This run uses the IHP SG13G2 PDK with a modified .lib file. The gates' delay, capacitance and power values were changed, so the results differ from those of the original IHP SG13G2. The other PDK files (.lef, .gds, wire RC) are unchanged.

===== src/rtl/alu_operand_stage_if.sv =====
`default_nettype none
// ============================================================================
//  Module      : alu_operand_stage_if
//  Description : Bundle of decode-side, forwarding-side and ALU-side signals
//                for the ID->EX operand stage.
//                master = decode/hazard/EX environment, slave = operand stage.
//  Signals     : in_*     decoded op + valid/ready handshake
//                mem_*    MEM-stage writeback (forwarding source, priority)
//                wb_*     WB-stage writeback (forwarding source)
//                flush    kill all buffered ops
//                out_*, a, b, aluc, ill_op   head entry towards the ALU
//  Revision    : 1.0  initial release
// ============================================================================
interface alu_operand_stage_if #(
  parameter int XLEN = 32,
  parameter int RIDX = 5
);
  logic            in_valid;
  logic            in_ready;
  logic [RIDX-1:0] in_rs1;
  logic [RIDX-1:0] in_rs2;
  logic [XLEN-1:0] in_q1;
  logic [XLEN-1:0] in_q2;
  logic [XLEN-1:0] in_imm;
  logic            in_use_imm;
  logic [3:0]      in_aluc;
  logic [RIDX-1:0] in_rd;
  logic            in_wreg;
  logic            mem_wreg;
  logic [RIDX-1:0] mem_rd;
  logic [XLEN-1:0] mem_data;
  logic            wb_wreg;
  logic [RIDX-1:0] wb_rd;
  logic [XLEN-1:0] wb_data;
  logic            flush;
  logic            out_valid;
  logic            out_ready;
  logic [XLEN-1:0] a;
  logic [XLEN-1:0] b;
  logic [3:0]      aluc;
  logic [RIDX-1:0] out_rd;
  logic            out_wreg;
  logic            ill_op;

  modport master (
    output in_valid, in_rs1, in_rs2, in_q1, in_q2, in_imm, in_use_imm,
           in_aluc, in_rd, in_wreg, mem_wreg, mem_rd, mem_data,
           wb_wreg, wb_rd, wb_data, flush, out_ready,
    input  in_ready, out_valid, a, b, aluc, out_rd, out_wreg, ill_op
  );

  modport slave (
    input  in_valid, in_rs1, in_rs2, in_q1, in_q2, in_imm, in_use_imm,
           in_aluc, in_rd, in_wreg, mem_wreg, mem_rd, mem_data,
           wb_wreg, wb_rd, wb_data, flush, out_ready,
    output in_ready, out_valid, a, b, aluc, out_rd, out_wreg, ill_op
  );
endinterface
`default_nettype wire


===== src/rtl/alu_operand_stage.sv =====
`default_nettype none
// ============================================================================
//  Module      : alu_operand_stage
//  Description : ID->EX operand stage feeding the 32-bit ALU. Captures a
//                decoded op on valid/ready, resolves MEM/WB forwarding at
//                capture, selects b from rs2 or immediate and buffers ops in
//                a 2-entry skid FIFO. The head entry drives a/b/aluc directly.
//  Ports       : clk   rising-edge clock
//                clrn  asynchronous active-low reset
//                bus   alu_operand_stage_if.slave (handshake, forwarding,
//                      flush and head-entry outputs)
//  Config      : ALU_FWD_EN defined  -> MEM/WB forwarding (MEM over WB,
//                                       x0 never forwarded)
//                ALU_FWD_EN undefined -> operands taken from regfile values
//  Revision    : 1.0  initial release
// ============================================================================
module alu_operand_stage #(
  parameter int XLEN = 32,
  parameter int RIDX = 5
) (
  input  logic                 clk,
  input  logic                 clrn,
  alu_operand_stage_if.slave   bus
);

  // Entry layout: {a, b, aluc, rd, wreg}
  localparam int c_EW = 2*XLEN + 4 + RIDX + 1;

  logic [c_EW-1:0] r_mem [0:1];
  logic            r_wr_ptr;
  logic            r_rd_ptr;
  logic [1:0]      r_count;

  // Head copy kept in dedicated registers so that the ALU-facing values
  // survive a drain or a flush unchanged.
  logic [XLEN-1:0] r_out_a;
  logic [XLEN-1:0] r_out_b;
  logic [3:0]      r_out_aluc;
  logic [RIDX-1:0] r_out_rd;
  logic            r_out_wreg;

  logic [XLEN-1:0] w_fwd_a;
  logic [XLEN-1:0] w_fwd_b;
  logic [XLEN-1:0] w_b;
  logic [c_EW-1:0] w_in_entry;
  logic            w_in_ready;
  logic            w_push;
  logic            w_pop;
  logic            w_head_load;
  logic [c_EW-1:0] w_head_next;
  logic            w_ill;

`ifdef ALU_FWD_EN
  function automatic logic [XLEN-1:0] fwd(input logic [RIDX-1:0] r,
                                          input logic [XLEN-1:0] q);
    logic [XLEN-1:0] v;
    v = q;
    if (r != '0) begin
      if (bus.mem_wreg && (bus.mem_rd == r))
        v = bus.mem_data;
      else if (bus.wb_wreg && (bus.wb_rd == r))
        v = bus.wb_data;
    end
    return v;
  endfunction

  assign w_fwd_a = fwd(bus.in_rs1, bus.in_q1);
  assign w_fwd_b = fwd(bus.in_rs2, bus.in_q2);
`else
  logic w_fwd_unused;
  assign w_fwd_a      = bus.in_q1;
  assign w_fwd_b      = bus.in_q2;
  assign w_fwd_unused = ^{bus.in_rs1, bus.in_rs2, bus.mem_wreg, bus.mem_rd,
                          bus.mem_data, bus.wb_wreg, bus.wb_rd, bus.wb_data};
`endif

  assign w_b        = bus.in_use_imm ? bus.in_imm : w_fwd_b;
  assign w_in_entry = {w_fwd_a, w_b, bus.in_aluc, bus.in_rd, bus.in_wreg};

  assign w_in_ready = (r_count != 2'd2) && !bus.flush;
  assign w_push     = bus.in_valid && w_in_ready;
  // flush overrides pop in the sequential block
  assign w_pop      = (r_count != 2'd0) && bus.out_ready;

  // Which entry becomes the head after this edge, and whether it differs
  // from the one currently shown.
  always_comb begin
    w_head_load = 1'b0;
    w_head_next = w_in_entry;
    if (w_pop) begin
      if (r_count == 2'd2) begin
        w_head_load = 1'b1;
        w_head_next = r_mem[~r_rd_ptr];
      end else if (w_push) begin
        // single entry leaves while the new op arrives: new op is head
        w_head_load = 1'b1;
      end
    end else if (w_push && (r_count == 2'd0)) begin
      w_head_load = 1'b1;
    end
    if (bus.flush) begin
      w_head_load = 1'b0;
    end
  end

  always_ff @(posedge clk or negedge clrn) begin
    if (!clrn) begin
      r_mem[0]   <= '0;
      r_mem[1]   <= '0;
      r_wr_ptr   <= 1'b0;
      r_rd_ptr   <= 1'b0;
      r_count    <= 2'd0;
      r_out_a    <= '0;
      r_out_b    <= '0;
      r_out_aluc <= '0;
      r_out_rd   <= '0;
      r_out_wreg <= 1'b0;
    end else if (bus.flush) begin
      r_wr_ptr <= 1'b0;
      r_rd_ptr <= 1'b0;
      r_count  <= 2'd0;
    end else begin
      if (w_push) begin
        r_mem[r_wr_ptr] <= w_in_entry;
        r_wr_ptr        <= ~r_wr_ptr;
      end
      if (w_pop) begin
        r_rd_ptr <= ~r_rd_ptr;
      end
      case ({w_push, w_pop})
        2'b10:   r_count <= r_count + 2'd1;
        2'b01:   r_count <= r_count - 2'd1;
        default: r_count <= r_count;
      endcase
      if (w_head_load) begin
        {r_out_a, r_out_b, r_out_aluc, r_out_rd, r_out_wreg} <= w_head_next;
      end
    end
  end

  always_comb begin
    case (r_out_aluc)
      4'b0000, 4'b0001, 4'b0010, 4'b0100, 4'b0101,
      4'b0110, 4'b0111, 4'b1000, 4'b1101: w_ill = 1'b0;
      default:                            w_ill = 1'b1;
    endcase
  end

  assign bus.in_ready  = w_in_ready;
  assign bus.out_valid = (r_count != 2'd0);
  assign bus.a         = r_out_a;
  assign bus.b         = r_out_b;
  assign bus.aluc      = r_out_aluc;
  assign bus.out_rd    = r_out_rd;
  assign bus.out_wreg  = r_out_wreg && !w_ill;
  assign bus.ill_op    = w_ill;

endmodule
`default_nettype wire

===== src/flat_wrapper.sv =====
// flat-port wrapper written by rule: the top's interface ports become plain ports
module alu_operand_stage_flat 
#(
  parameter int XLEN = 32,
  parameter int RIDX = 5
)
  (clk, clrn, bus_in_valid, bus_in_rs1, bus_in_rs2, bus_in_q1, bus_in_q2, bus_in_imm, bus_in_use_imm, bus_in_aluc, bus_in_rd, bus_in_wreg, bus_mem_wreg, bus_mem_rd, bus_mem_data, bus_wb_wreg, bus_wb_rd, bus_wb_data, bus_flush, bus_out_ready, bus_in_ready, bus_out_valid, bus_a, bus_b, bus_aluc, bus_out_rd, bus_out_wreg, bus_ill_op);
  alu_operand_stage_if #(.XLEN(XLEN), .RIDX(RIDX)) bus_i ();
  input  logic clk;
  input  logic clrn;
  input wire logic [$bits(bus_i.in_valid)-1:0] bus_in_valid;
  input wire logic [$bits(bus_i.in_rs1)-1:0] bus_in_rs1;
  input wire logic [$bits(bus_i.in_rs2)-1:0] bus_in_rs2;
  input wire logic [$bits(bus_i.in_q1)-1:0] bus_in_q1;
  input wire logic [$bits(bus_i.in_q2)-1:0] bus_in_q2;
  input wire logic [$bits(bus_i.in_imm)-1:0] bus_in_imm;
  input wire logic [$bits(bus_i.in_use_imm)-1:0] bus_in_use_imm;
  input wire logic [$bits(bus_i.in_aluc)-1:0] bus_in_aluc;
  input wire logic [$bits(bus_i.in_rd)-1:0] bus_in_rd;
  input wire logic [$bits(bus_i.in_wreg)-1:0] bus_in_wreg;
  input wire logic [$bits(bus_i.mem_wreg)-1:0] bus_mem_wreg;
  input wire logic [$bits(bus_i.mem_rd)-1:0] bus_mem_rd;
  input wire logic [$bits(bus_i.mem_data)-1:0] bus_mem_data;
  input wire logic [$bits(bus_i.wb_wreg)-1:0] bus_wb_wreg;
  input wire logic [$bits(bus_i.wb_rd)-1:0] bus_wb_rd;
  input wire logic [$bits(bus_i.wb_data)-1:0] bus_wb_data;
  input wire logic [$bits(bus_i.flush)-1:0] bus_flush;
  input wire logic [$bits(bus_i.out_ready)-1:0] bus_out_ready;
  output wire logic [$bits(bus_i.in_ready)-1:0] bus_in_ready;
  output wire logic [$bits(bus_i.out_valid)-1:0] bus_out_valid;
  output wire logic [$bits(bus_i.a)-1:0] bus_a;
  output wire logic [$bits(bus_i.b)-1:0] bus_b;
  output wire logic [$bits(bus_i.aluc)-1:0] bus_aluc;
  output wire logic [$bits(bus_i.out_rd)-1:0] bus_out_rd;
  output wire logic [$bits(bus_i.out_wreg)-1:0] bus_out_wreg;
  output wire logic [$bits(bus_i.ill_op)-1:0] bus_ill_op;
  assign bus_i.in_valid = bus_in_valid;
  assign bus_i.in_rs1 = bus_in_rs1;
  assign bus_i.in_rs2 = bus_in_rs2;
  assign bus_i.in_q1 = bus_in_q1;
  assign bus_i.in_q2 = bus_in_q2;
  assign bus_i.in_imm = bus_in_imm;
  assign bus_i.in_use_imm = bus_in_use_imm;
  assign bus_i.in_aluc = bus_in_aluc;
  assign bus_i.in_rd = bus_in_rd;
  assign bus_i.in_wreg = bus_in_wreg;
  assign bus_i.mem_wreg = bus_mem_wreg;
  assign bus_i.mem_rd = bus_mem_rd;
  assign bus_i.mem_data = bus_mem_data;
  assign bus_i.wb_wreg = bus_wb_wreg;
  assign bus_i.wb_rd = bus_wb_rd;
  assign bus_i.wb_data = bus_wb_data;
  assign bus_i.flush = bus_flush;
  assign bus_i.out_ready = bus_out_ready;
  assign bus_in_ready = bus_i.in_ready;
  assign bus_out_valid = bus_i.out_valid;
  assign bus_a = bus_i.a;
  assign bus_b = bus_i.b;
  assign bus_aluc = bus_i.aluc;
  assign bus_out_rd = bus_i.out_rd;
  assign bus_out_wreg = bus_i.out_wreg;
  assign bus_ill_op = bus_i.ill_op;
  alu_operand_stage #(.XLEN(XLEN), .RIDX(RIDX)) u_core (.clk(clk), .clrn(clrn), .bus(bus_i));
endmodule

===== config.mk =====
export PLATFORM = ihp-sg13g2
export DESIGN_NAME = alu_operand_stage_flat
export DESIGN_NICKNAME = d
export VERILOG_FILES = /design/src/rtl/alu_operand_stage_if.sv /design/src/rtl/alu_operand_stage.sv /design/src/flat_wrapper.sv
export SDC_FILE = /design/constraint.sdc
export NUM_CORES = 1
export LEC_CHECK = 0
export BUFFER_PORTS_ARGS = -buffer_cell sg13g2_buf_2
export CAP_MARGIN = 10
export CORE_ASPECT_RATIO = 1.5
export CORE_MARGIN = 20
export CORE_UTILIZATION = 50
export CTS_BUF_LIST = sg13g2_buf_4
export CTS_CLUSTER_SIZE = 5
export DETAILED_ROUTE_END_ITERATION = 6
export LIB_FILES = /design/modified/sg13g2_stdcell_typ_1p20V_25C.lib
export PLACE_DENSITY = 0.8
export SLEW_MARGIN = 20
export SYNTH_ARGS = -nofsm -noshare
export SYNTH_HDL_FRONTEND = slang
export SYNTH_SLANG_ARGS = --single-unit

===== constraint.sdc =====
create_clock -name clk -period 1 [get_ports clk]
set_clock_uncertainty 0.05 [all_clocks]
set_input_delay 0.05 -clock clk [delete_from_list [all_inputs] [get_ports clk]]
set_output_delay 0.05 -clock clk [all_outputs]
set_load 0.05 [all_outputs]

===== ihp-sg13g2_excerpts/config.mk =====
# From ihp-sg13g2/config.mk (excerpt)
# A value set with ?= is a default, which the design's own settings replace.
export DONT_USE_CELLS += \
sg13g2_lgcp_1 \
sg13g2_sighold \
sg13g2_slgcp_1 \
sg13g2_dfrbp_2
export CORE_MARGIN ?= 17.5
export PLACE_DENSITY ?= 0.65
export MIN_ROUTING_LAYER    ?= Metal2
export MAX_ROUTING_LAYER    ?= Metal5

===== ihp-sg13g2_excerpts/tech.lef =====
# From ihp-sg13g2/lef/sg13g2_tech.lef (excerpt)
LAYER Metal1
  TYPE ROUTING ;
  DIRECTION HORIZONTAL ;
  PITCH 0.42 ;
  WIDTH 0.16 ;
END Metal1
LAYER Metal2
  TYPE ROUTING ;
  DIRECTION VERTICAL ;
  PITCH 0.48 ;
  WIDTH 0.20 ;
END Metal2
LAYER Metal3
  TYPE ROUTING ;
  DIRECTION HORIZONTAL ;
  PITCH 0.42 ;
  WIDTH 0.20 ;
END Metal3
LAYER Metal4
  TYPE ROUTING ;
  DIRECTION VERTICAL ;
  PITCH 0.48 ;
  WIDTH 0.20 ;
END Metal4
LAYER Metal5
  TYPE ROUTING ;
  DIRECTION HORIZONTAL ;
  PITCH 0.42 ;
  WIDTH 0.20 ;
END Metal5
# From ihp-sg13g2/lef/sg13g2_stdcell.lef (excerpt)
SITE CoreSite
  CLASS CORE ;
  SIZE 0.48 BY 3.78 ;
END CoreSite

===== ihp-sg13g2_excerpts/setRC.tcl =====
# From ihp-sg13g2/setRC.tcl (excerpt)
# kohm/um and pF/um, for estimates until the routed wires are extracted.
set_layer_rc -layer Metal2 -resistance 2.53519E-03 -capacitance 1.69121E-04
set_layer_rc -layer Metal3 -resistance 1.54329E-03 -capacitance 1.82832E-04
set_layer_rc -layer Metal4 -resistance 6.31424E-04 -capacitance 1.66454E-04
set_layer_rc -layer Metal5 -resistance 6.84051E-04 -capacitance 8.57431E-05
set_wire_rc -signal -resistance 2.07259E-03 -capacitance 1.73072E-04
set_wire_rc -clock -resistance 2.48603E-03 -capacitance 1.44812E-04

===== ihp-sg13g2_excerpts/modified/cells.lib =====
/* modified .lib: these are not the original PDK's values */
/* An excerpt, not the whole library; the values are the modified ones that the flow read. Cells:
   for some kinds of gate, the type with the most total area after synthesis of run 1. Some cells of
   the worst setup path after synthesis of run 1 are included. Some of that path's arcs have their
   delay table, with only the index points near the path's slews and loads. Where several tables fit
   an arc's edges, the slowest sets its delay; tables that set no delay on this path are left out.
   The other tables are samples, cut to their first index points. Other cells, attributes and tables
   are omitted. */
/* /design/modified/sg13g2_stdcell_typ_1p20V_25C.lib (modified) */
library (sg13g2_stdcell_typ_1p20V_25C) {
  delay_model : table_lookup;
  capacitive_load_unit (1,pf);
  leakage_power_unit : "1pW";
  time_unit : "1ns";
  voltage_unit : "1V";
  input_threshold_pct_fall : 50;
  input_threshold_pct_rise : 50;
  nom_voltage : 1.2;
  output_threshold_pct_fall : 50;
  output_threshold_pct_rise : 50;
  slew_lower_threshold_pct_fall : 20;
  slew_lower_threshold_pct_rise : 20;
  slew_upper_threshold_pct_fall : 80;
  slew_upper_threshold_pct_rise : 80;
  power_lut_template (POWER_7x7ds1) {
    variable_1 : input_transition_time;
    variable_2 : total_output_net_capacitance;
  }
  lu_table_template (TIMING_DELAY_7x7ds1) {
    variable_1 : input_net_transition;
    variable_2 : total_output_net_capacitance;
  }
  power_lut_template (passive_POWER_7x1ds1) {
    variable_1 : input_transition_time;
  }
  cell (sg13g2_a21oi_1) {
    area : 9.072;
    cell_leakage_power : 140.807;
    pin (Y) {
      direction : "output";
      function : "!((A1*A2)+B1)";
      max_capacitance : 0.3;
      timing () {
        related_pin : "A1";
        timing_sense : negative_unate;
        timing_type : combinational;
        cell_rise (TIMING_DELAY_7x7ds1) {
          index_1 ("0.0186, 0.0966, 0.174");
          index_2 ("0.001, 0.0234");
          values ( \
            "0.03659, 0.139388", \
            "0.0566653, 0.164706", \
            "0.0676545, 0.185993" \
          );
        }
      }
    }
    pin (A1) {
      direction : "input";
      capacitance : 0.00427977;
    }
    pin (A2) {
      direction : "input";
      capacitance : 0.00433028;
    }
    pin (B1) {
      direction : "input";
      capacitance : 0.00408717;
    }
  }
  cell (sg13g2_and3_1) {
    area : 12.7008;
    cell_leakage_power : 186.261;
    pin (X) {
      direction : "output";
      function : "(A*B*C)";
      max_capacitance : 0.3;
      timing () {
        related_pin : "A";
        timing_sense : positive_unate;
        timing_type : combinational;
        cell_rise (TIMING_DELAY_7x7ds1) {
          index_1 ("0.0186, 0.0966");
          index_2 ("0.001, 0.0234");
          values ( \
            "0.0548392, 0.10096", \
            "0.074237, 0.120669" \
          );
        }
      }
    }
    pin (A) {
      direction : "input";
      capacitance : 0.00370215;
    }
    pin (B) {
      direction : "input";
      capacitance : 0.00367104;
    }
    pin (C) {
      direction : "input";
      capacitance : 0.00368282;
    }
  }
  cell (sg13g2_buf_16) {
    area : 45.36;
    cell_leakage_power : 1842.57;
    pin (X) {
      direction : "output";
      function : "A";
      max_capacitance : 4.8;
      timing () {
        related_pin : "A";
        timing_sense : positive_unate;
        timing_type : combinational;
        cell_fall (TIMING_DELAY_7x7ds1) {
          index_1 ("0.0186, 0.0966, 0.174");
          index_2 ("0.001, 0.3744");
          values ( \
            "0.0435548, 0.0893964", \
            "0.0691083, 0.115843", \
            "0.0860747, 0.134218" \
          );
        }
      }
      internal_power () {
        related_pin : "A";
        rise_power (POWER_7x7ds1) {
          index_1 ("0.0186, 0.0966");
          index_2 ("0.001, 0.3744, 0.624");
          values ( \
            "0.0542031, 0.0603191, 0.0607268", \
            "0.0533508, 0.0575958, 0.0590046" \
          );
        }
      }
    }
    pin (A) {
      direction : "input";
      capacitance : 0.0228469;
    }
  }
  cell (sg13g2_dfrbpq_1) {
    area : 48.9888;
    cell_leakage_power : 347.151;
    pin (Q) {
      direction : "output";
      function : "IQ";
      max_capacitance : 0.3;
      timing () {
        related_pin : "CLK";
        timing_sense : non_unate;
        timing_type : rising_edge;
        cell_fall (TIMING_DELAY_7x7ds1) {
          index_1 ("0.0186, 0.0966, 0.174");
          index_2 ("0.001, 0.0234");
          values ( \
            "0.0971996, 0.131744", \
            "0.120893, 0.155517", \
            "0.136822, 0.171427" \
          );
        }
      }
    }
    pin (CLK) {
      direction : "input";
      capacitance : 0.00409913;
      internal_power () {
        rise_power (passive_POWER_7x1ds1) {
          index_1 ("0.0186, 0.0966, 0.174");
          values ( \
            "0.00673855, 0.0065029, 0.00651901" \
          );
        }
      }
    }
    pin (D) {
      direction : "input";
      capacitance : 0.00210104;
    }
    pin (RESET_B) {
      direction : "input";
      capacitance : 0.00752826;
    }
    ff (IQ,IQN) {
      clear : "RESET_B'";
      clocked_on : "CLK";
      next_state : "D";
    }
  }
  cell (sg13g2_inv_1) {
    area : 5.4432;
    cell_leakage_power : 63.6332;
    pin (Y) {
      direction : "output";
      function : "!(A)";
      max_capacitance : 0.3;
      timing () {
        related_pin : "A";
        timing_sense : negative_unate;
        timing_type : combinational;
        cell_rise (TIMING_DELAY_7x7ds1) {
          index_1 ("0.0186, 0.0966, 0.174");
          index_2 ("0.001, 0.0234");
          values ( \
            "0.0164518, 0.0679175", \
            "0.0318667, 0.101903", \
            "0.0395674, 0.128824" \
          );
        }
      }
    }
    pin (A) {
      direction : "input";
      capacitance : 0.00392841;
    }
  }
  cell (sg13g2_mux2_1) {
    area : 18.144;
    cell_leakage_power : 325.167;
    pin (X) {
      direction : "output";
      function : "(!S*A0)+(S*A1)";
      max_capacitance : 0.3;
      timing () {
        related_pin : "S";
        timing_sense : negative_unate;
        timing_type : combinational;
        when : "(A0 * !A1)";
        cell_rise (TIMING_DELAY_7x7ds1) {
          index_1 ("0.0186, 0.0966, 0.174");
          index_2 ("0.001, 0.0234");
          values ( \
            "0.117873, 0.1885", \
            "0.15184, 0.222573", \
            "0.172964, 0.243671" \
          );
        }
      }
      internal_power () {
        related_pin : "S";
        rise_power (POWER_7x7ds1) {
          index_1 ("0.0186, 0.0966");
          index_2 ("0.001, 0.0234, 0.039");
          values ( \
            "0.00735218, 0.00766047, 0.00768274", \
            "0.0072782, 0.00757085, 0.00761816" \
          );
        }
      }
    }
    pin (A0) {
      direction : "input";
      capacitance : 0.00283616;
    }
    pin (A1) {
      direction : "input";
      capacitance : 0.0029423;
    }
    pin (S) {
      direction : "input";
      capacitance : 0.00515132;
    }
  }
  cell (sg13g2_nand2_1) {
    area : 7.2576;
    cell_leakage_power : 62.5591;
    pin (Y) {
      direction : "output";
      function : "!(A*B)";
      max_capacitance : 0.3;
    }
    pin (A) {
      direction : "input";
      capacitance : 0.00435775;
    }
    pin (B) {
      direction : "input";
      capacitance : 0.00449696;
    }
  }
  cell (sg13g2_nand3_1) {
    area : 9.072;
    pin (Y) {
      direction : "output";
      function : "!(A*B*C)";
      max_capacitance : 0.3;
      timing () {
        related_pin : "C";
        timing_sense : negative_unate;
        timing_type : combinational;
        cell_fall (TIMING_DELAY_7x7ds1) {
          index_1 ("0.0966, 0.174, 0.3294, 0.6408");
          index_2 ("0.001, 0.0234");
          values ( \
            "0.0845508, 0.228238", \
            "0.101887, 0.255187", \
            "0.125714, 0.301338", \
            "0.156804, 0.377777" \
          );
        }
      }
    }
    pin (A) {
      direction : "input";
      capacitance : 0.00434845;
    }
    pin (B) {
      direction : "input";
      capacitance : 0.00454433;
    }
    pin (C) {
      direction : "input";
      capacitance : 0.00449855;
    }
  }
  cell (sg13g2_nor2_1) {
    area : 7.2576;
    cell_leakage_power : 86.2404;
    pin (Y) {
      direction : "output";
      function : "!(A+B)";
      max_capacitance : 0.3;
    }
    pin (A) {
      direction : "input";
      capacitance : 0.00307109;
    }
    pin (B) {
      direction : "input";
      capacitance : 0.00294825;
    }
  }
  cell (sg13g2_nor2_2) {
    area : 10.8864;
    pin (Y) {
      direction : "output";
      function : "!(A+B)";
      max_capacitance : 0.3;
      timing () {
        related_pin : "B";
        timing_sense : negative_unate;
        timing_type : combinational;
        cell_rise (TIMING_DELAY_7x7ds1) {
          index_1 ("0.0186, 0.0966, 0.174");
          index_2 ("0.039, 0.0648, 0.108");
          values ( \
            "0.160922, 0.243935, 0.382488", \
            "0.199717, 0.283311, 0.422257", \
            "0.235792, 0.321688, 0.461055" \
          );
        }
      }
    }
    pin (A) {
      direction : "input";
      capacitance : 0.00586135;
    }
    pin (B) {
      direction : "input";
      capacitance : 0.00566036;
    }
  }
  cell (sg13g2_nor2b_2) {
    area : 12.7008;
    pin (Y) {
      direction : "output";
      function : "!(A+!B_N)";
      max_capacitance : 0.6;
      timing () {
        related_pin : "B_N";
        timing_sense : positive_unate;
        timing_type : combinational;
        cell_fall (TIMING_DELAY_7x7ds1) {
          index_1 ("0.0186, 0.0966");
          index_2 ("0.001, 0.0468");
          values ( \
            "0.0777551, 0.144052", \
            "0.118592, 0.186055" \
          );
        }
      }
    }
    pin (A) {
      direction : "input";
      capacitance : 0.00572837;
    }
    pin (B_N) {
      direction : "input";
      capacitance : 0.00270727;
    }
  }
  cell (sg13g2_o21ai_1) {
    area : 9.072;
    cell_leakage_power : 86.1152;
    pin (Y) {
      direction : "output";
      function : "!((A1+A2)*B1)";
      max_capacitance : 0.3;
      timing () {
        related_pin : "A1";
        timing_sense : negative_unate;
        timing_type : combinational;
        cell_rise (TIMING_DELAY_7x7ds1) {
          index_1 ("0.0186, 0.0966");
          index_2 ("0.001, 0.0234, 0.039");
          values ( \
            "0.046789, 0.156539, 0.231689", \
            "0.0667438, 0.179222, 0.25457" \
          );
        }
      }
    }
    pin (A1) {
      direction : "input";
      capacitance : 0.00404586;
    }
    pin (A2) {
      direction : "input";
      capacitance : 0.00400872;
    }
    pin (B1) {
      direction : "input";
      capacitance : 0.00385156;
    }
  }
  cell (sg13g2_xnor2_1) {
    area : 14.5152;
    cell_leakage_power : 268.778;
    pin (Y) {
      direction : "output";
      function : "!(A^B)";
      max_capacitance : 0.3;
      timing () {
        related_pin : "A";
        timing_sense : non_unate;
        timing_type : combinational;
        cell_rise (TIMING_DELAY_7x7ds1) {
          index_1 ("0.0186, 0.0966");
          index_2 ("0.001, 0.0234");
          values ( \
            "0.0348135, 0.119306", \
            "0.0524402, 0.139893" \
          );
        }
      }
    }
    pin (A) {
      direction : "input";
      capacitance : 0.0069148;
    }
    pin (B) {
      direction : "input";
      capacitance : 0.00625862;
    }
  }
}

# results with the modified .lib
# == Word level (Yosys, flattened, before mapping) ==
# Memories as Yosys holds them, arrays and structs flattened.
# Cells that the tools add are included.
# totals
ff_bits,226
romBits,16
in_bits,198
output_inout_bits,77
memories,1
# classes
n_addsub,2
order_cmp,3
n_eq_ne,4
muxes,20
bitwise,5
n_reduce_logical,15
# mem_list
memory,depth,word_bits,read_ports,rd_clocked_by_memory_dff,write_ports,line_no,rtl
(no name shown),16,1,1,0,0,alu_operand_stage.sv:142,case (r_out_aluc)
# op_table
op,count
74-bit two-way mux,6
148-bit bitwise mux,1
74-bit demux with 1-bit select,1
32-bit two-way mux,1
1-bit two-way mux,9
1-bit logical AND,6
2-bit nonzero test,3
2-bit equality test (second input constant),2
2-bit greater-or-equal comparator (second input constant),2
1-bit NOT with 2-bit output,2
2-bit one-hot mux with 2 select lines,1
2-bit AND reduction,2
1-bit NOT,3
3-bit nonzero test,1
2-bit by 1-bit adder with 2-bit output (second input constant),1
2-bit by 1-bit equality test with 1-bit output (second input constant),1
1-bit zero test,2
2-bit zero test,1
2-bit by 1-bit less-than comparator with 1-bit output (second input constant),1
2-bit two-way mux,1
2-bit != test (second input constant),1
2-bit by 1-bit subtractor with 2-bit output (second input constant),1

# == Longest topological paths before layout ==
# Gate-level depths: netlist of run 1.
# depth
ltp_word,8
mapped_depth,6
depth_no_buf,5

# == Worst setup path before layout of run 1 ==
# OpenSTA, ideal clock, no wires.
# synth_timing
path_type,register to register
start,register u_core.r_count[1]
end,register u_core.r_mem[13] in the netlist's numbering
setup_ps,75
arrival_time_ps,1008
t_required_ps,875
slack_ps,-133
stages_incl_launch_ff,7
path_buffers,2
period_less_slack_ps,1133
path_cell_list,dfrbpq_1 nor2b_2 nor2_2 nand3_1 buf_8 buf_16 mux2_1
# synth_via
elab_chain_len,4
# synth_lines
item,line_no,rtl
start: declaration,alu_operand_stage.sv:32,logic [1:0] r_count;
start signal: assignment,alu_operand_stage.sv:131,2'b10: r_count <= r_count + 2'd1;
start signal: assignment,alu_operand_stage.sv:132,2'b01: r_count <= r_count - 2'd1;
start signal: assignment,alu_operand_stage.sv:133,default: r_count <= r_count;
2-bit != test,alu_operand_stage.sv:80,assign w_in_ready = (r_count != 2'd2) && !bus.flush;
1-bit logical AND,alu_operand_stage.sv:80,
named net bus_in_ready,flat_wrapper.sv:29,output wire logic [$bits(bus_i.in_ready)-1:0] bus_in_ready;
1-bit logical AND,alu_operand_stage.sv:81,assign w_push = bus.in_valid && w_in_ready;
2-bit AND reduction (no source line),n/a,
end signal: indexed assignment,alu_operand_stage.sv:124,r_mem[r_wr_ptr] <= w_in_entry;
end: declaration,alu_operand_stage.sv:29,logic [c_EW-1:0] r_mem [0:1];
# The timed path passes the listed nets, and every way through them passes these cells.
# A chain may end at the register's enable or synchronous reset.

# == Worst setup path after layout of run 1 ==
# layout_timing
start,register u_core.r_count[1]
end,register u_core.r_out_a[5] (netlist: u_core.bus.a[5])
# layout_via
elab_chain_len,8
# layout_lines
item,line_no,rtl
2-bit != test,alu_operand_stage.sv:80,
1-bit logical AND,alu_operand_stage.sv:80,
1-bit logical AND,alu_operand_stage.sv:81,
1-bit two-way mux or 1-bit logical AND (tied branches),"alu_operand_stage.sv:94, alu_operand_stage.sv:98",
"1-bit two-way mux, on equally long branches","alu_operand_stage.sv:91, alu_operand_stage.sv:98",
1-bit two-way mux,alu_operand_stage.sv:90,if (w_pop) begin
1-bit two-way mux,alu_operand_stage.sv:101,if (bus.flush) begin
2-bit AND reduction (no source line),n/a,
end signal: assignment,alu_operand_stage.sv:136,"{r_out_a, r_out_b, r_out_aluc, r_out_rd, r_out_wreg} <= w_head_next;"
end: declaration,alu_operand_stage.sv:36,logic [XLEN-1:0] r_out_a;
# Several ways; a longest one is shown, not always the timed one.

# == Use of the excerpt's cells after synthesis of run 1 ==
# synth_cell_usage
cell,count,total_area_um2
dfrbpq_1,226,11071.5
mux2_1,361,6550.0
buf_16,12,544.3
nor2_1,5,36.3
o21ai_1,4,36.3
nand2_1,4,29.0
a21oi_1,2,18.1
xnor2_1,1,14.5
and3_1,1,12.7
nor2b_2,1,12.7
inv_1,2,10.9
nor2_2,1,10.9
nand3_1,1,9.1
types not in the excerpt (14),86,1482.3
total,707,19838.6

# == Worst setup path after synthesis of run 1, arc by arc ==
# OpenSTA, ideal clock, no wires.
# synth_launch
path_type,register to register
launch_clk_at_ns,0.0000
# synth_arcs
cell,pins,edges,in_slew_ns,load_cap_pF,cell_delay_ns
dfrbpq_1,CLK to Q,rise to fall,0.0000,0.0163,0.1152
nor2b_2,B_N to Y,fall to fall,0.0368,0.0258,0.1234
nor2_2,B to Y,fall to rise,0.0637,0.0547,0.2340
nand3_1,C to Y,rise to fall,0.2667,0.0160,0.2279
buf_8,A to X,fall to fall,0.1751,0.1552,0.1258
buf_16,A to X,fall to fall,0.0522,0.0510,0.0608
mux2_1,S to X,fall to rise,0.0183,0.0021,0.1212
# synth_capture
arrival_time_ns,1.0083
t_required_ns,0.8753
slack_ns,-0.1330

# results with the modified .lib
==> results of run 1 <==
==> synth_stat cells, drive strengths merged (2+ instances only) <==
library cell,instances
a21oi,3
buf,47
dfrbpq,226
inv,2
mux2,402
nand2,5
nor2,6
nor2b,3
o21ai,4
==> power groups by stage <==
stage,Clock (mW),Combinational (mW),Sequential (mW)
4_1_cts,4.32,4.69,10.1
2_1_floorplan,0,2.35,10.8
5_1_grt,4.69,5.18,10.2
3_3_place_gp,0,4.46,10.0
6_report,4.27,4.85,10.0
3_5_place_dp,0,4.55,10.1
==> tightest hold or removal path, cell delays in order <==
cell    delay (ns)
buf_2         0.04
mux2_2        0.11
mux2_1        0.09
==> kinds of logic after synthesis <==
group	synth area share
xor+xnor	0.00146
simple gates	0.00969
buf+inv	0.0553
mux	0.371
compound gates	0.00402
flops	0.558
==> state kept, by name, indices dropped and copies added (netlist names) <==
register and flops:
u_core.r_wr_ptr 1, u_core.r_rd_ptr 1, u_core.bus.a 32, u_core.r_count 2, u_core.bus.b 32, u_core.bus.aluc 4
u_core.bus.out_rd 5, u_core.r_out_wreg 1, u_core.r_mem 148
==> through the flow <==
stage | setup WS [ns] | util | hold slack [ns] | cell area, um^2
6_report | 0.0184 | 0.644 | 0.0201 | 24900
5_1_grt | -0.0503 | 0.644 | -0.000150 | 24900
4_1_cts | 0.000143 | 0.615 | 0.00379 | 23700
3_5_place_dp | -0.0521 | 0.570 | 0.142 | 22000
3_3_place_gp | -0.0159 | 0.570 | 0.139 | 22000
2_1_floorplan | -0.124 | - | 0.0611 | 19800
==> metal layers <==
layer   up-vias  routed length, um  global-route usage
Metal1     3592                  -                   -
Metal4        0                228                   0
Metal5        -                  0                   0
Metal3       40              14300               0.117
Metal2     3069              20900               0.214
==> timing repair <==
| action | 4_1_cts | 5_1_grt |
|---|---|---|
| hold buffers | 48 | 9 |
| gates resized for setup | 11 | 78 |
| setup buffers | 2 | 17 |
| setup endpoints to repair | 99 | 182 |
| hold endpoints to repair | 115 | 6 |
| pin swaps | 2 | 5 |
==> final cells by class <==
cell class,instances,share of cell area
Clock buffer,57,0.0333
Sequential cell,226,0.445
Clock inverter,7,0.00175
Timing Repair Buffer,402,0.211
Multi-Input combinational cell,432,0.309
Inverter,2,0.000438
==> path summary, 6_finish.rpt <==
path	startpoint	end	slack [ns]	cells past startpoint
max	u_core.r_count[1]$_DFFE_PN0P_	u_core.bus.a[5]$_DFFE_PN0P_	0.02	8
min	bus_in_imm[29]	u_core.r_mem[113]$_DFFE_PN0P_	0.02	3
max reg2reg	u_core.r_count[1]$_DFFE_PN0P_	u_core.bus.a[5]$_DFFE_PN0P_	0.02	8
min reg2reg	u_core.r_wr_ptr$_DFFE_PN0P_	u_core.r_wr_ptr$_DFFE_PN0P_	0.19	2
max in group asynchronous	clrn	u_core.r_mem[99]$_DFFE_PN0P_	0.38	5
min in group asynchronous	clrn	u_core.bus.b[23]$_DFFE_PN0P_	0.16	2
==> parameters.txt, run 1 <==
Parameter                              Value

Status
  Status    completed

STA
  Worst relative slew slack    0.917
  # setup viols final    0
  Tmin final    0.982 ns
  Final count of pins violating max slew    0
  Unrepaired setup endpoints after global routing    yes
  Total Negative Setup Slacks    0 ns
  Total count of hold-check failures in the final report    0
  Measured slew at the worst slew-check pin    0.208 ns
  Pins over their fanout limit    0
  Max Clock Freq    1020 MHz
  Final worst path period share    0.982

Synthesis
  Post-synthesis sequential area ratio    0.558
  Post-synthesis cell count    707
  Mean post-synth cell area    28.1 um^2
  Total standard cell area after synthesis    19800 um^2
  Cell types with the largest area share after synthesis    dfrbpq_1, mux2_1, mux2_2
  Yosys warning count    1
  Proportion of netlist area held by the largest area contributor    0.558
  Distinct cell type count after synthesis    27
  Syn Nets    905
  Cell taking the most area after synthesis    dfrbpq_1
  Most used flip-flop cell after synthesis    dfrbpq_1
  Flop and latch count out of synthesis    226

Route
  Number of design-rule violations left by the first detailed-router iteration    229
  Routed Antenna Nets    0
  Overall via count from detail_route    6701
  Number of remaining DRC errors    0
  WL per Instance    31.5 um
  Router iterations before antenna repair    5
  Vias/cell    5.95
  Final wirelength    35400 um

Setup path
  Arr. time, crit path    1.12 ns
  Gate family responsible for the most delay along the worst path    buffers and inverters
  Kind of start point of the critical path    flop
  CP max FO    6
  Crit path buffers/inverters    4
  Data required time of the worst path    1.14 ns
  Cell with the largest stage delay on the worst path    nor2b_2
  Critical path capture point type    flop
  Critical Path, Cell by Cell    nor2b_2, o21ai_1, a21oi_2, buf_8, buf_8, buf_16, buf_16, mux2_1
  Kind of critical path    flop to flop
  Largest incremental delay on the critical path    0.18 ns

Power
  Switching power of the nets    6.00 mW
  Fraction of power consumed by sequential logic    0.524
  Net switching fraction of the power    0.313
  Portion of total power attributed to the clock network    0.223
  Worst vdd ir    12.9 mV
  PnR Total Power    19.2 mW
  Static leakage    1200 nW
  Pint    13.2 mW
  Power density of the placed cells    771 nW/um^2
  Combinational power share    0.253

CTS
  Clock slew at the register clock pins of the worst setup and hold paths    0.04 ns
  Cts bufs inserted    55
  Sink count of the clock tree    226
  Clk Latency, worst-skew pair    0.26 ns
  CTS tree    done
  CTS Buffer Depth    3
  CTS Root Buffer Type    buf_4
  Max H-tree Level    3

Global route
  GRT Total Usage    0.0800
  Vias in the first global route    7492
  Antenna violations before repair    0
  Maximum number of pins on one net before global-route repair    9
  First-pass GRT wire length    53900 um
  Overflow left after global routing    0

Final layout
  Area occupied by multi-input gates    7670 um^2
  ANT cells    0
  Layout overhead on the synthesized area    25.3%
  Final std cells w/o fill    1126
  Net count reported at finish    1317
  Area used by sequential logic in the layout    11100 um^2
  Fill cell count    1654
  Leading cell types in the layout, fill and taps excluded    mux2_1, dfrbpq_1, buf_2, buf_4
  Most common cell after layout, fill and taps aside    mux2_1
  Ratio of cells with drive above 1 in the final layout    0.350

Placement
  Total half-perimeter wirelength after legalization and detailed placement    27000 um
  Routability cong.    0.567
  Count of input and output buffers    188
  # placed instances    987

Floorplanning
  Vertical extent of the die    284 um
  Tapcell count    0
  I/O pin cnt    275
  Die ar.    57500 um^2
  Cell Rows    63
  Die Width    203 um
  Starting utilization of the core area    0.513
  Core area    38600 um^2

Hold path
  Kind of path behind the tightest hold check    input pin to flop

Job
  Max-capacitance violation count    0
No activity file was read; power rests on OpenSTA's default activity.
==> run 2: changes to the inputs <==
ABC_AREA = 1   (was default)
CORE_UTILIZATION = 51   (was 50)
PLACE_DENSITY = 0.81   (was 0.8)
clock period = 0.9 ns   (was 1 ns; I/O delays follow)
# results with the modified .lib
==> parameters.txt, run 2 <==
Parameter                              Value

Final layout
  Most common cell after layout, fill and taps aside    o21ai_1
  Ratio of cells with drive above 1 in the final layout    0.291 (-0.0593)
  Final std cells w/o fill    1817 (+61%)
  Fill cell count    1706 (+3.1%)
  Net count reported at finish    2010 (+53%)
  Area used by sequential logic in the layout    11100 um^2 (about the same)
  Area occupied by multi-input gates    7330 um^2 (-4.4%)
  Register bank with the most flops    u_core.r_mem
  Flip-flop count of the largest register after layout    148 (unchanged)
  Layout overhead on the synthesized area    31.2%
  Leading cell types in the layout, fill and taps excluded    o21ai_1, buf_2, dfrbpq_1, nand2_1, inv_1
  Share of the core filled with cells in the final layout    0.686 (+0.0423)
  ANT cells    0 (unchanged)

CTS
  Max H-tree Level    3 (unchanged)
  Cts bufs inserted    55 (unchanged)
  Clock slew at the register clock pins of the worst setup and hold paths    0.03 ns (about the same)
  Clk Latency, worst-skew pair    0.27 ns (about the same)
  CTS Root Buffer Type    buf_4
  Sink count of the clock tree    226 (unchanged)
  CTS tree    done
  CTS Buffer Depth    3 (unchanged)

Route
  Overall via count from detail_route    10687 (+59%)
  Number of design-rule violations left by the first detailed-router iteration    546 (+140%)
  Number of remaining DRC errors    0 (unchanged)
  Router iterations before antenna repair    5 (unchanged)
  Vias/cell    5.88 (-1.2%)
  Final wirelength    45700 um (+29%)
  WL per Instance    25.2 um (-20%)
  Routed Antenna Nets    0 (unchanged)

Synthesis
  Yosys warning count    1 (unchanged)
  Distinct cell type count after synthesis    22 (-19%)
  Most used flip-flop cell after synthesis    dfrbpq_1
  Flop and latch count out of synthesis    226 (unchanged)
  Syn Nets    1513 (+67%)
  Most frequently used cell type in the post-synthesis netlist    o21ai_1
  Cell types with the largest area share after synthesis    dfrbpq_1, o21ai_1, nand2_1
  Cell taking the most area after synthesis    dfrbpq_1
  Mean post-synth cell area    15.8 um^2 (-44%)
  Proportion of netlist area held by the largest area contributor    0.533 (-0.0248)
  Total standard cell area after synthesis    20800 um^2 (+4.7%)
  Post-synth top cells    o21ai_1, dfrbpq_1, nand2_1
  Post-synthesis cell count    1315 (+86%)
  Post-synthesis sequential area ratio    0.533 (-0.0248)

Job
  Max-capacitance violation count    0 (unchanged)

Setup path
  Reg2Reg Launch Point    u_core.r_count[1]$_DFFE_PN0P_
  Crit path buffers/inverters    6 (+2)
  Cell count of the worst reg-to-reg path    11 (+3)
  CP max FO    8 (+2)
  Slack of the worst reg-to-reg path    -0.04 ns (-0.05 ns)
  Data required time of the worst path    1.04 ns (-0.10 ns)
  Largest incremental delay on the critical path    0.14 ns (-0.04 ns)
  Most frequent cell on the critical path    buf_8
  Gate family responsible for the most delay along the worst path    buffers and inverters
  Kind of critical path    flop to flop
  Cell with the largest stage delay on the worst path    dfrbpq_2
  Endpoint of the worst register-to-register path    u_core.r_mem[104]$_DFFE_PN0P_
  Critical path capture point type    flop
  Arr. time, crit path    1.07 ns (-0.05 ns)
  Stages on the worst setup path    11 (+3)
  Kind of start point of the critical path    flop
  Critical Path, Cell by Cell    inv_8, o21ai_1, inv_2, nand2_2, nor2_2, buf_2, buf_8, buf_8, buf_8, nor2_2, a21oi_1

Global route
  Overflow left after global routing    0 (unchanged)
  Maximum number of pins on one net before global-route repair    9 (unchanged)
  First-pass GRT wire length    69000 um (+28%)
  GRT Total Usage    0.0986 (+0.0186)
  Antenna violations before repair    0 (unchanged)
  Vias in the first global route    10316 (+38%)

STA
  Worst relative slew slack    0.913 (-0.00374)
  Final-layout worst hold slack    0.0250 ns (+0.00493 ns)
  Final worst path period share    1.04 (+0.0588)
  Total count of hold-check failures in the final report    0 (unchanged)
  # setup viols final    52 (+52)
  Least setup slack across all paths after layout    -0.0363 ns (-0.0548 ns)
  Pins over their fanout limit    0 (unchanged)
  Max Clock Freq    1070 MHz (+4.8%)
  Unrepaired setup endpoints after global routing    yes
  Final count of pins violating max slew    0 (unchanged)
  Tmin final    0.936 ns (-0.0452 ns)
  Measured slew at the worst slew-check pin    0.218 ns (+0.00937 ns)

Hold path
  Endpoint of the worst hold path    u_core.r_mem[16]$_DFFE_PN0P_
  Cell depth of the worst min-delay path    5 (+2)
  Kind of path behind the tightest hold check    input pin to flop
  Launch instance of the worst min-delay path    bus_in_imm[6]

Power
  PnR Total Power    31.0 mW (+62%)
  Worst vdd ir    13.9 mV (+8.0%)
  Static leakage    1100 nW (-7.9%)
  Power density of the placed cells    1140 nW/um^2 (+48%)

Placement
  Total half-perimeter wirelength after legalization and detailed placement    31500 um (+17%)
  Count of input and output buffers    188 (unchanged)
  # placed instances    1628 (+65%)
  Post-placement worst setup slack    -0.0561 ns (-0.00394 ns)
  Routability cong.    0.551 (-2.7%)

Floorplanning
  Tapcell count    0 (unchanged)
  Vertical extent of the die    287 um (+1.1%)
  Core area    39700 um^2 (+2.8%)
  Starting utilization of the core area    0.523 (+0.00932)
  I/O pin cnt    275 (unchanged)
  Die ar.    58800 um^2 (+2.2%)
  Cell Rows    64 (+1.6%)
  Die Width    205 um (+1.0%)

Status
  Violated checks    negative setup slack
  Status    complete, but fails checks
-- run 2: changes by cell type in the layout (fill, tap and decap cells not counted), moves of 41 or more --
cell           change
mux2_1           -361
o21ai_1          +252
nand2_1          +176
inv_1            +152
a21oi_1          +144
nor2_1           +106
nor2_2            +62
dlygate4sd3_1     +52
mux2_2            -41
-- run 2: worst max path at each step --
stage | from | end | slack [ns]
2_1_floorplan | u_core.bus.aluc[2]$_DFFE_PN0P_ | bus_out_wreg | -0.05
3_3_place_gp | u_core.r_count[1]$_DFFE_PN0P_ | u_core.r_mem[49]$_DFFE_PN0P_ | -0.02
3_5_place_dp | u_core.r_count[1]$_DFFE_PN0P_ | u_core.r_mem[49]$_DFFE_PN0P_ | -0.06
4_1_cts | u_core.r_count[1]$_DFFE_PN0P_ | u_core.r_mem[82]$_DFFE_PN0P_ | -0.03
5_1_grt | u_core.r_count[1]$_DFFE_PN0P_ | u_core.r_mem[104]$_DFFE_PN0P_ | -0.08
6_report | u_core.r_count[1]$_DFFE_PN0P_ | u_core.r_mem[104]$_DFFE_PN0P_ | -0.04
-- run 2: cell type report --
type,instances,area share
inverters,163,0.0337
flip-flops and latches,226,0.407
repair buffers,531,0.259
multi-input cells,835,0.269
clock buffers,57,0.0304
clock inverters,5,0.00120
-- run 2: metal layers --
metal	track usage	wire length, um	part of all wire
Metal3	0.134	17600	0.38
Metal4	0.00469	2350	0.051
Metal5	0	0	0
Metal2	0.273	25800	0.56
-- run 2: worst register-to-register path, stage delays in order, from the launching register on --
cell and delay, ns:
dfrbpq_2 0.14, inv_8 0.03, o21ai_1 0.08, inv_2 0.05, nand2_2 0.07, nor2_2 0.09
buf_2 0.07, buf_8 0.07, buf_8 0.06, buf_8 0.06, nor2_2 0.03, a21oi_1 0.06
-- run 2: cells by family (layout without fill, tap and decap cells) --
kind of cell           Yosys count  after routing  synth area share
AO/OA/AOI/OAI                  418            418             0.186
flip-flops                     226            226             0.533
buffers and inverters          254            756             0.123
AND/OR/NAND/NOR                416            416             0.157
XOR/XNOR                         1              1          0.000699
-- run 2: per-stage QoR --
step           TNS [ns]  instance area [um^2]
5_1_grt           -5.39                 27200
2_1_floorplan   -0.0524                 20800
3_5_place_dp      -1.39                 23400
6_report         -0.719                 27200
3_3_place_gp     -0.110                 23400
4_1_cts          -0.147                 26300
-- run 2: power breakdown --
part | internal, mW | switching [mW]
Sequential | 12.2 | 1.91
Clock | 1.76 | 3.08
Combinational | 3.86 | 8.20
-- run 2: what timing repair did --
item,4_1_cts,5_1_grt
gates resized for setup,36,126
hold buffers,108,1
pin swaps,4,10
setup endpoints to repair,80,203
setup buffers,6,14
endpoints found under the hold margin,199,1
==> run 3: changes to the inputs <==
CORE_UTILIZATION = 32   (was 51)
PLACE_DENSITY = 0.55   (was 0.81)
# results with the modified .lib
==> parameters.txt, run 3 (synthesis gave the netlist of run 2 again) <==
Parameter                              Value

Global route
  First-pass GRT wire length    68500 um (-0.83%)
  Vias in the first global route    10413 (+0.94%)
  Overflow left after global routing    0 (unchanged)
  Antenna violations before repair    0 (unchanged)
  Maximum number of pins on one net before global-route repair    9 (unchanged)
  GRT Total Usage    0.0665 (-0.0321)

Power
  Pint    18.0 mW (+0.94%)
  Net switching fraction of the power    0.419 (-0.00611)
  Static leakage    2590 nW (+140%)
  Portion of total power attributed to the clock network    0.160 (+0.004)
  Combinational power share    0.388 (about the same)
  PnR Total Power    31.0 mW (-0.12%)
  Worst vdd ir    22.9 mV (+65%)
  Switching power of the nets    13.0 mW (-1.6%)
  Power density of the placed cells    1120 nW/um^2 (-2.0%)
  Fraction of power consumed by sequential logic    0.452 (-0.003)

Floorplanning
  Cell Rows    81 (+27%)
  Tapcell count    0 (unchanged)
  Core area    63500 um^2 (+60%)
  I/O pin cnt    275 (unchanged)
  Vertical extent of the die    352 um (+23%)
  Die ar.    87300 um^2 (+48%)
  Die Width    248 um (+21%)
  Starting utilization of the core area    0.327 (-0.196)

Route
  Final wirelength    44500 um (-2.6%)
  Number of design-rule violations left by the first detailed-router iteration    303 (-45%)
  Overall via count from detail_route    9924 (-7.1%)
  WL per Instance    24.2 um (-3.7%)
  Number of remaining DRC errors    0 (unchanged)
  Routed Antenna Nets    0 (unchanged)
  Router iterations before antenna repair    4 (-1)
  Vias/cell    5.40 (-8.3%)

Setup path
  Arr. time, crit path    1.04 ns (-0.03 ns)
  Kind of critical path    flop to flop
  Kind of start point of the critical path    flop
  Cell count of the worst reg-to-reg path    11 (unchanged)
  Worst setup endpoint    u_core.r_mem[3]$_DFFE_PN0P_
  Critical path capture point type    flop
  Data required time of the worst path    1.06 ns (+0.02 ns)
  Endpoint of the worst register-to-register path    u_core.r_mem[3]$_DFFE_PN0P_
  Slack of the worst reg-to-reg path    0.02 ns (+0.06 ns)
  Launching element of the worst setup path    u_core.r_count[1]$_DFFE_PN0P_
  CP max FO    6 (-2)
  Reg2Reg Launch Point    u_core.r_count[1]$_DFFE_PN0P_

Status
  Status    completed

STA
  Worst relative slew slack    0.919 (+0.00531)
  Final worst path period share    0.976 (-0.0648)
  Measured slew at the worst slew-check pin    0.204 ns (-0.0133 ns)
  Pins over their fanout limit    0 (unchanged)
  Total Negative Setup Slacks    0 ns (+0.719 ns)
  Final count of pins violating max slew    0 (unchanged)
  Tmin final    0.878 ns (-0.0583 ns)
  Max Clock Freq    1140 MHz (+6.6%)
  Total count of hold-check failures in the final report    0 (unchanged)
  # setup viols final    0 (-100%)
  Unrepaired setup endpoints after global routing    yes

Final layout
  Ratio of cells with drive above 1 in the final layout    0.308 (+0.0172)
  Register bank with the most flops    u_core.r_mem
  ANT cells    0 (unchanged)
  Flip-flop count of the largest register after layout    148 (unchanged)
  Final Cell Area    27800 um^2 (+1.9%)
  Most common cell after layout, fill and taps aside    o21ai_1
  Net count reported at finish    2031 (+1.0%)
  Fill cell count    3840 (+130%)
  Layout overhead on the synthesized area    33.7%
  Leading cell types in the layout, fill and taps excluded    o21ai_1, buf_2, dfrbpq_1, inv_1, nand2_1

Placement
  Routability cong.    0.542 (-1.8%)
  Placement Cell Area    23700 um^2 (+1.4%)
  Total half-perimeter wirelength after legalization and detailed placement    32600 um (+3.7%)
  Count of input and output buffers    188 (unchanged)

Job
  Max-capacitance violation count    0 (unchanged)

CTS
  Clk Latency, worst-skew pair    0.29 ns (+0.02 ns)
  Max H-tree Level    3 (unchanged)
  Sink count of the clock tree    226 (unchanged)
  Clock slew at the register clock pins of the worst setup and hold paths    0.03 ns (about the same)
  CTS Root Buffer Type    buf_4
  CTS Buffer Depth    3 (unchanged)
  CTS tree    done
  Cts bufs inserted    55 (unchanged)

Hold path
  Kind of path behind the tightest hold check    input pin to flop
  Launch instance of the worst min-delay path    bus_in_imm[1]
run 3: worst min path at each step:
stage	to	cells after the start
2_1_floorplan	u_core.r_count[1]$_DFFE_PN0P_	1
6_report	u_core.bus.b[1]$_DFFE_PN0P_	7
4_1_cts	u_core.bus.b[17]$_DFFE_PN0P_	7
3_3_place_gp	u_core.r_mem[69]$_DFFE_PN0P_	3
5_1_grt	u_core.bus.b[17]$_DFFE_PN0P_	7
3_5_place_dp	u_core.r_mem[65]$_DFFE_PN0P_	3
run 3: layout make-up:
cell class                      instances  area [um^2]  share of cell area
Clock buffer                           57          827              0.0298
Timing Repair Buffer                  552         7530               0.271
Inverter                              163          918              0.0331
Multi-Input combinational cell        835         7370               0.265
Sequential cell                       226        11100               0.399
Clock inverter                          6         38.1             0.00137
run 3: critical path, cell delays in order, from the launching register on:
cell,delay [ns]
dfrbpq_2,0.14
inv_8,0.02
o21ai_1,0.07
inv_2,0.04
nand2_2,0.06
nor2_2,0.08
buf_2,0.07
buf_8,0.06
buf_8,0.06
buf_2,0.06
nand2_1,0.06
o21ai_1,0.03
run 3: routing by layer:
layer   track usage  vias to the layer above  part of all wire  routed length [um]
Metal3        0.104                       93              0.44               19600
Metal2        0.168                     4404              0.55               24300
Metal4     0.000802                        0             0.013                 568
Metal5            0                        -                 0                   0
Metal1            -                     5427                 -                   -
run 3: power by group through the flow:
stage / combinational [mW] / sequential [mW] / clock, mW
after floorplan: 5.48 / 16.0 / 0
after global placement: 11.0 / 13.9 / 0
after detailed placement: 11.1 / 14.0 / 0
after CTS: 11.5 / 13.9 / 5.07
after global routing: 13.2 / 14.3 / 5.51
final: 12.0 / 14.0 / 4.96
run 3: through the flow:
step | hold WS, ns | util | setup WS [ns] | instances
after floorplan | 0.0501 | - | -0.0524 | 1315
after global placement | 0.131 | 0.374 | -0.0166 | 1646
after detailed placement | 0.132 | 0.374 | -0.0337 | 1646
after CTS | 0.00334 | 0.418 | -0.00150 | 1828
after global routing | 0.00815 | 0.437 | -0.0362 | 1839
final | 0.0227 | 0.437 | 0.0220 | 1839
run 3: repair_timing:
action,in CTS,in global routing
pin swaps,2,17
resized for setup,12,173
setup buffers,2,11
hold buffers,117,0
hold endpoints to repair,241,0
setup endpoints to repair,52,131
